File: src/rtl/matrix_input_parser.sv
// Parses a UART ASCII stream of "rows cols e0 e1 ..." decimal tokens and writes each element to matrix storage.
// Elements are written one cycle after their terminating separator. done/err pulse once, then the block waits for start to drop.
module matrix_input_parser #(
   parameter int MAX_DIM = 5,
   parameter int DATA_W  = 9
) (
   input  logic              clk,
   input  logic              rst_n,
   input  logic              start,
   input  logic              rx_valid,
   input  logic [7:0]        rx_data,
   output logic              busy,
   output logic              done,
   output logic              err,
   output logic [1:0]        err_code,
   output logic [2:0]        matrix_row,
   output logic [2:0]        matrix_col,
   output logic              wr_en,
   output logic [4:0]        wr_addr,
   output logic [DATA_W-1:0] wr_data
);

   typedef enum logic [2:0] {
      IDLE, GET_ROW, GET_COL, GET_ELEM, FINISH, FAIL, WAIT_RELEASE
   } state_t;

   localparam logic [9:0] VAL_MAX = 10'((1 << DATA_W) - 1);
   localparam logic [9:0] DIM_MAX = 10'(MAX_DIM);

   state_t     state;
   logic [9:0] acc;
   logic [1:0] dig_cnt;
   logic [4:0] elem_cnt;

   logic       is_digit;
   logic       is_sep;
   logic       tok_ovf;
   logic       dim_ok;
   logic [5:0] total;
   logic [5:0] elem_next;

   always_comb begin
      is_digit  = (rx_data >= 8'h30) && (rx_data <= 8'h39);
      is_sep    = (rx_data == 8'h20) || (rx_data == 8'h09) ||
                  (rx_data == 8'h0D) || (rx_data == 8'h0A);
      tok_ovf   = acc > VAL_MAX;
      dim_ok    = (acc >= 10'd1) && (acc <= DIM_MAX);
      total     = {3'd0, matrix_row} * {3'd0, matrix_col};
      elem_next = {1'b0, elem_cnt} + 6'd1;
   end

   always_ff @(posedge clk) begin
      if (!rst_n) begin
         state      <= IDLE;
         busy       <= 1'b0;
         done       <= 1'b0;
         err        <= 1'b0;
         err_code   <= 2'd0;
         matrix_row <= 3'd0;
         matrix_col <= 3'd0;
         wr_en      <= 1'b0;
         wr_addr    <= 5'd0;
         wr_data    <= '0;
         acc        <= 10'd0;
         dig_cnt    <= 2'd0;
         elem_cnt   <= 5'd0;
      end else begin
         wr_en <= 1'b0;
         done  <= 1'b0;
         err   <= 1'b0;
         case (state)
            IDLE: begin
               if (start) begin
                  state    <= GET_ROW;
                  busy     <= 1'b1;
                  err_code <= 2'd0;
                  acc      <= 10'd0;
                  dig_cnt  <= 2'd0;
                  elem_cnt <= 5'd0;
               end
            end
            GET_ROW, GET_COL, GET_ELEM: begin
               if (rx_valid) begin
                  if (is_digit) begin
                     // A fourth digit can never be legal, so abort before acc can wrap.
                     if (dig_cnt == 2'd3) begin
                        state    <= FAIL;
                        err_code <= 2'd2;
                     end else begin
                        acc     <= acc * 10'd10 + {6'd0, rx_data[3:0]};
                        dig_cnt <= dig_cnt + 2'd1;
                     end
                  end else if (is_sep) begin
                     if (dig_cnt != 2'd0) begin
                        acc     <= 10'd0;
                        dig_cnt <= 2'd0;
                        if (tok_ovf) begin
                           state    <= FAIL;
                           err_code <= 2'd2;
                        end else if (state == GET_ROW || state == GET_COL) begin
                           if (!dim_ok) begin
                              state    <= FAIL;
                              err_code <= 2'd3;
                           end else if (state == GET_ROW) begin
                              matrix_row <= acc[2:0];
                              state      <= GET_COL;
                           end else begin
                              matrix_col <= acc[2:0];
                              state      <= GET_ELEM;
                           end
                        end else begin
                           wr_en    <= 1'b1;
                           wr_addr  <= elem_cnt;
                           wr_data  <= acc[DATA_W-1:0];
                           elem_cnt <= elem_next[4:0];
                           if (elem_next == total) state <= FINISH;
                        end
                     end
                  end else begin
                     state    <= FAIL;
                     err_code <= 2'd1;
                  end
               end
            end
            FINISH: begin
               done  <= 1'b1;
               busy  <= 1'b0;
               state <= WAIT_RELEASE;
            end
            FAIL: begin
               err   <= 1'b1;
               busy  <= 1'b0;
               state <= WAIT_RELEASE;
            end
            WAIT_RELEASE: begin
               if (!start) state <= IDLE;
            end
            default: state <= IDLE;
         endcase
      end
   end

endmodule

File: config.mk
export PLATFORM = asap7
export DESIGN_NAME = matrix_input_parser
export DESIGN_NICKNAME = d
export VERILOG_FILES = /design/src/rtl/matrix_input_parser.sv
export SDC_FILE = /design/constraint.sdc
export NUM_CORES = 1
export LEC_CHECK = 0
export ABC_AREA = 1
export BUFFER_PORTS_ARGS = -buffer_cell BUFx2_ASAP7_75t_R
export CORE_UTILIZATION = 50
export CORNER = BC
export DETAILED_ROUTE_END_ITERATION = 8
export GPL_TIMING_DRIVEN = 0
export PLACE_DENSITY = 0.74
export SETUP_SLACK_MARGIN = 30.0
export SLEW_MARGIN = 20
export SYNTH_ARGS = -nofsm -noshare
export SYNTH_HDL_FRONTEND = slang
export SYNTH_SLANG_ARGS = --single-unit
File: constraint.sdc
# times in ps, capacitances in fF
create_clock -name clk -period 400 [get_ports clk]
set_clock_uncertainty 20 [all_clocks]
set_input_delay 20 -clock clk [delete_from_list [all_inputs] [get_ports clk]]
set_output_delay 20 -clock clk [all_outputs]
set_load 5 [all_outputs]
==> metrics.txt <==
# TYPE chip_impl_metric gauge
chip_impl_info{name="synth_ff_type",value="DFFHQNx1_ASAP7_75t_R"} 1
chip_impl_metric{name="floorplan.die_area",unit="um^2"} 145
chip_impl_metric{name="cts_buffer_depth",unit=""} 2
chip_impl_metric{name="grt_remaining_overflow",unit=""} 0
chip_impl_info{name="critical_path_capture_point_type",value="register"} 1
chip_impl_metric{name="synth_fp_nets",unit=""} 445
chip_impl_metric{name="cellPowerDensity",unit="nW/um^2"} 14500
chip_impl_info{name="worst_hold_path_type",value="primary input to register"} 1
chip_impl_metric{name="placement_rows",unit=""} 36
chip_impl_metric{name="io_pins",unit=""} 38
chip_impl_metric{name="layout-area-overhead-vs-synth",unit="%"} 13.1
chip_impl_metric{name="final_max_slew_viol_count",unit=""} 0
chip_impl_info{name="outcome",value="finished, final reports clean"} 1
chip_impl_metric{name="synth_area_per_cell",unit="um^2"} 0.118
chip_impl_metric{name="routed_wl",unit="um"} 878
chip_impl_metric{name="worstSkewPairLatency",unit="ps"} 43
chip_impl_metric{name="crit_required",unit="ps"} 412
chip_impl_metric{name="worst-path-max-fanout",unit=""} 5
chip_impl_metric{name="floorplan.die.width",unit="um"} 12.1
chip_impl_metric{name="synthDominantCellAreaShare",unit=""} 0.265
chip_impl_metric{name="synth_warn",unit=""} 1
chip_impl_metric{name="drtAntennaViolNets",unit=""} 0
chip_impl_metric{name="reg2regPathDepth",unit=""} 15
chip_impl_metric{name="relSlewSlack",unit=""} 0.790
chip_impl_metric{name="worst_ir_drop_vdd",unit="mV"} 4.83
chip_impl_metric{name="netlist_area",unit="um^2"} 50.5
chip_impl_metric{name="globalRouteTotalUtil",unit=""} 0.0780
chip_impl_metric{name="detailedRoute.firstIterationViolations",unit=""} 53
chip_impl_metric{name="total_number_of_vias",unit=""} 3446
chip_impl_metric{name="fmaxAchievable",unit="MHz"} 2920
chip_impl_metric{name="first_pass_grt_wire_length",unit="um"} 1530
chip_impl_metric{name="drt-wirelength-per-cell",unit="um"} 1.59
chip_impl_metric{name="routabilityCongestion",unit=""} 0.512
chip_impl_metric{name="tightestPinTransition",unit="ps"} 67.2
chip_impl_info{name="post_synth_main_area_contributors",value="DFFHQNx1_ASAP7_75t_R (27%), NOR2x1_ASAP7_75t_R (8.7%), AOI21x1_ASAP7_75t_R (8.1%), NAND2x1_ASAP7_75t_R (6.9%), INVx1_ASAP7_75t_R (5.5%)"} 1
chip_impl_metric{name="htree_levels",unit=""} 2
chip_impl_metric{name="cell_leakage_power",unit="nW"} 37.8
chip_impl_metric{name="timing.setup.tns",unit="ps"} 0
chip_impl_metric{name="finalCriticalPeriod",unit="ps"} 342
chip_impl_metric{name="setup_viol_count_final",unit=""} 0
chip_impl_metric{name="number_of_i_o_port_buffers",unit=""} 37
chip_impl_metric{name="remaining_drc_errors",unit=""} 0
chip_impl_info{name="cell_accounting_for_the_most_synthesized_area",value="DFFHQNx1_ASAP7_75t_R"} 1
chip_impl_info{name="startpoint",value="matrix_col[2]"} 1
chip_impl_metric{name="place_hpwl",unit="um"} 710
chip_impl_info{name="worst_setup_path_endpoint",value="state[2]"} 1
chip_impl_info{name="worst_r2r_startpoint",value="matrix_col[2]"} 1
chip_impl_metric{name="finish.cell_count_without_fillers",unit=""} 553
chip_impl_info{name="worst_r2r_endpoint",value="state[2]"} 1
chip_impl_metric{name="postSynthRegisterBits",unit=""} 46
chip_impl_metric{name="max_cap_violations",unit=""} 0
chip_impl_metric{name="numClockSinks",unit=""} 46
chip_impl_metric{name="fin_nets",unit=""} 498
chip_impl_info{name="grt_setup_unrepaired",value="no"} 1
chip_impl_metric{name="layout-drive-gt1-share",unit=""} 0.326
chip_impl_metric{name="hold_viol",unit=""} 0
chip_impl_metric{name="final_min_period_over_clock_period",unit=""} 0.855
chip_impl_info{name="root_buffer",value="BUFx2_ASAP7_75t_R"} 1
chip_impl_metric{name="cts_buffers",unit=""} 5
chip_impl_metric{name="netlist-cell-type-count",unit=""} 35
chip_impl_metric{name="floorplan.core_area",unit="um^2"} 97.1
chip_impl_info{name="tritoncts",value="built"} 1
chip_impl_metric{name="ctsResizeCount",unit=""} 0
chip_impl_metric{name="fp.dieH",unit="um"} 12.1
chip_impl_metric{name="numPlacedInstances",unit=""} 536
chip_impl_metric{name="routed_via_density",unit=""} 6.23
chip_impl_metric{name="cp.arrival",unit="ps"} 354
chip_impl_metric{name="reg2reg_slack",unit="ps"} 58
chip_impl_metric{name="drt_pass_1_iters",unit=""} 3
chip_impl_metric{name="starting_density",unit=""} 0.521
chip_impl_metric{name="share_of_flip_flops_with_an_asynchronous_set_or_reset_after_synthesis",unit=""} 0
chip_impl_metric{name="grt_start_max_net_pins",unit=""} 16
chip_impl_metric{name="clkSlewWorstSetupHoldPaths",unit="ps"} 34
chip_impl_metric{name="synthCells",unit=""} 427
chip_impl_info{name="timing.critical_path.from_type",value="register"} 1
chip_impl_metric{name="antenna_cells_inserted",unit=""} 0
chip_impl_info{name="worst-setup-path-type",value="register to register"} 1
chip_impl_metric{name="first_global_vias",unit=""} 3355
chip_impl_metric{name="synth_sequential_area_ratio",unit=""} 0.265
placed cells by master, fill, tap and decap left out, types with 2 or more instances in the layout:
| cell type | synthesis | routed |
|---|---|---|
| XOR2x2_ASAP7_75t_R | 16 | 16 |
| NOR2x2_ASAP7_75t_R | 4 | 4 |
| NAND2x2_ASAP7_75t_R | 3 | 3 |
| OR5x1_ASAP7_75t_R | 2 | 2 |
| FAx1_ASAP7_75t_R | 6 | 6 |
| OA21x2_ASAP7_75t_R | 25 | 25 |
| BUFx3_ASAP7_75t_R | 4 | 5 |
| AND2x2_ASAP7_75t_R | 12 | 12 |
| DFFHQNx1_ASAP7_75t_R | 46 | 46 |
| XNOR2x2_ASAP7_75t_R | 8 | 8 |
| AO21x1_ASAP7_75t_R | 19 | 19 |
| INVx2_ASAP7_75t_R | 5 | 5 |
| INVx1_ASAP7_75t_R | 64 | 64 |
| BUFx4f_ASAP7_75t_R | 2 | 2 |
| OAI21x1_ASAP7_75t_R | 24 | 24 |
| MAJx2_ASAP7_75t_R | 2 | 2 |
| AOI21x1_ASAP7_75t_R | 35 | 35 |
| AND4x1_ASAP7_75t_R | 3 | 3 |
| AND3x1_ASAP7_75t_R | 16 | 16 |
| NOR3x1_ASAP7_75t_R | 2 | 2 |
| INVx3_ASAP7_75t_R | 3 | 3 |
| NAND3x1_ASAP7_75t_R | 12 | 12 |
| OR2x2_ASAP7_75t_R | 3 | 3 |
| BUFx6f_ASAP7_75t_R | 2 | 2 |
| AND2x4_ASAP7_75t_R | 3 | 3 |
| OR4x1_ASAP7_75t_R | 2 | 2 |
| NAND2x1_ASAP7_75t_R | 40 | 40 |
| BUFx2_ASAP7_75t_R | 8 | 58 |
| NOR2x1_ASAP7_75t_R | 50 | 50 |
through the flow:
stage                     utilization  area [um^2]  setup WS, ps  hold WS (ps)  total power, mW
after floorplan                     -         50.5          74.9          8.62            0.654
after global placement          0.570         55.3          55.4          16.7            0.695
after detailed placement        0.570         55.3          52.1          16.8            0.698
after CTS                       0.588         57.1          46.3         0.473            0.828
after global routing            0.589         57.2          42.1          1.32            0.857
final                           0.589         57.2          58.1          1.61            0.827
metal layers:
metal | wire length, um | vias to the layer above | track usage
M1 | - | 1443 | -
M2 | 356 | 1844 | 0.181
M3 | 444 | 136 | 0.158
M4 | 56 | 23 | 0.0182
M5 | 19 | 0 | 0.0205
M6 | 0 | 0 | 0
M7 | 0 | - | 0
critical path, cell delays in order, from the launching register on:
cell and delay (ps):
DFFHQNx1_ASAP7_75t_R 57, NOR2x1_ASAP7_75t_R 28, XOR2x2_ASAP7_75t_R 36, NOR2x1_ASAP7_75t_R 10, OAI21x1_ASAP7_75t_R 23, FAx1_ASAP7_75t_R 35
BUFx3_ASAP7_75t_R 18, INVx1_ASAP7_75t_R 8, OAI21x1_ASAP7_75t_R 9, NAND2x1_ASAP7_75t_R 11, NAND2x1_ASAP7_75t_R 8, NOR2x1_ASAP7_75t_R 12
OAI21x1_ASAP7_75t_R 11, OAI21x1_ASAP7_75t_R 20, NAND3x1_ASAP7_75t_R 13, AOI21x1_ASAP7_75t_R 10
worst min-delay path by stage:
stage,start,to,slack (ps),cells past startpoint
6_report,start,state[2],2,5
5_1_grt,start,state[2],1,5
4_1_cts,start,state[2],0.5,5
3_5_place_dp,err_code[0],err_code[0],17,1
3_3_place_gp,err_code[0],err_code[0],17,1
2_1_floorplan,start,state[2],9,2
cell type report:
class	count	area, um^2
Tap cell	72	2.10
Clock buffer	7	1.04
Sequential cell	46	13.4
Fill cell	531	39.9
Multi-Input combinational cell	292	32.3
Inverter	73	3.40
Clock inverter	1	0.102
Timing Repair Buffer	46	3.37
Buffer	16	1.46
sequential cells by signal, summed over array words and instances (netlist names), 2 cells and up:
name / count
matrix_col: 3
acc: 10
matrix_row: 3
err_code: 2
elem_cnt: 5
state: 3
dig_cnt: 2
wr_data: 9
wr_addr: 5
where the power goes:
part	switching (mW)	internal (mW)
Clock	0.0637	0.0699
Sequential	0.0245	0.219
Combinational	0.271	0.179
synth_stat cells (all sizes together), types with 3 or more instances:
cell type and instances:
OR2 3, AOI21 35, NOR2 54, INV 73, FA 6, DFFHQN 46
NAND3 13, OAI21 24, XNOR2 8, BUF 16, OA21 25, AND3 16
AND2 15, XOR2 16, NAND2 43, AO21 19, AND4 3
logic make-up (layout without fill, tap and decap cells):
family,after synthesis,in the layout,synth area share
AO/OA/AOI/OAI,106,106,0.228
XOR/XNOR,24,24,0.0761
adder cells (fa/ha/maj),8,8,0.0294
buffers and inverters,89,143,0.0960
flip-flops,46,46,0.265
AND/OR/NAND/NOR,154,154,0.305
repair_timing:
action                                  4_1_cts  5_1_grt
hold buffers                                  8        0
endpoints found under the setup margin        0        1
setup buffers                                 0        1
hold endpoints to repair                     16        0
(Power assumes the default switching activity.)
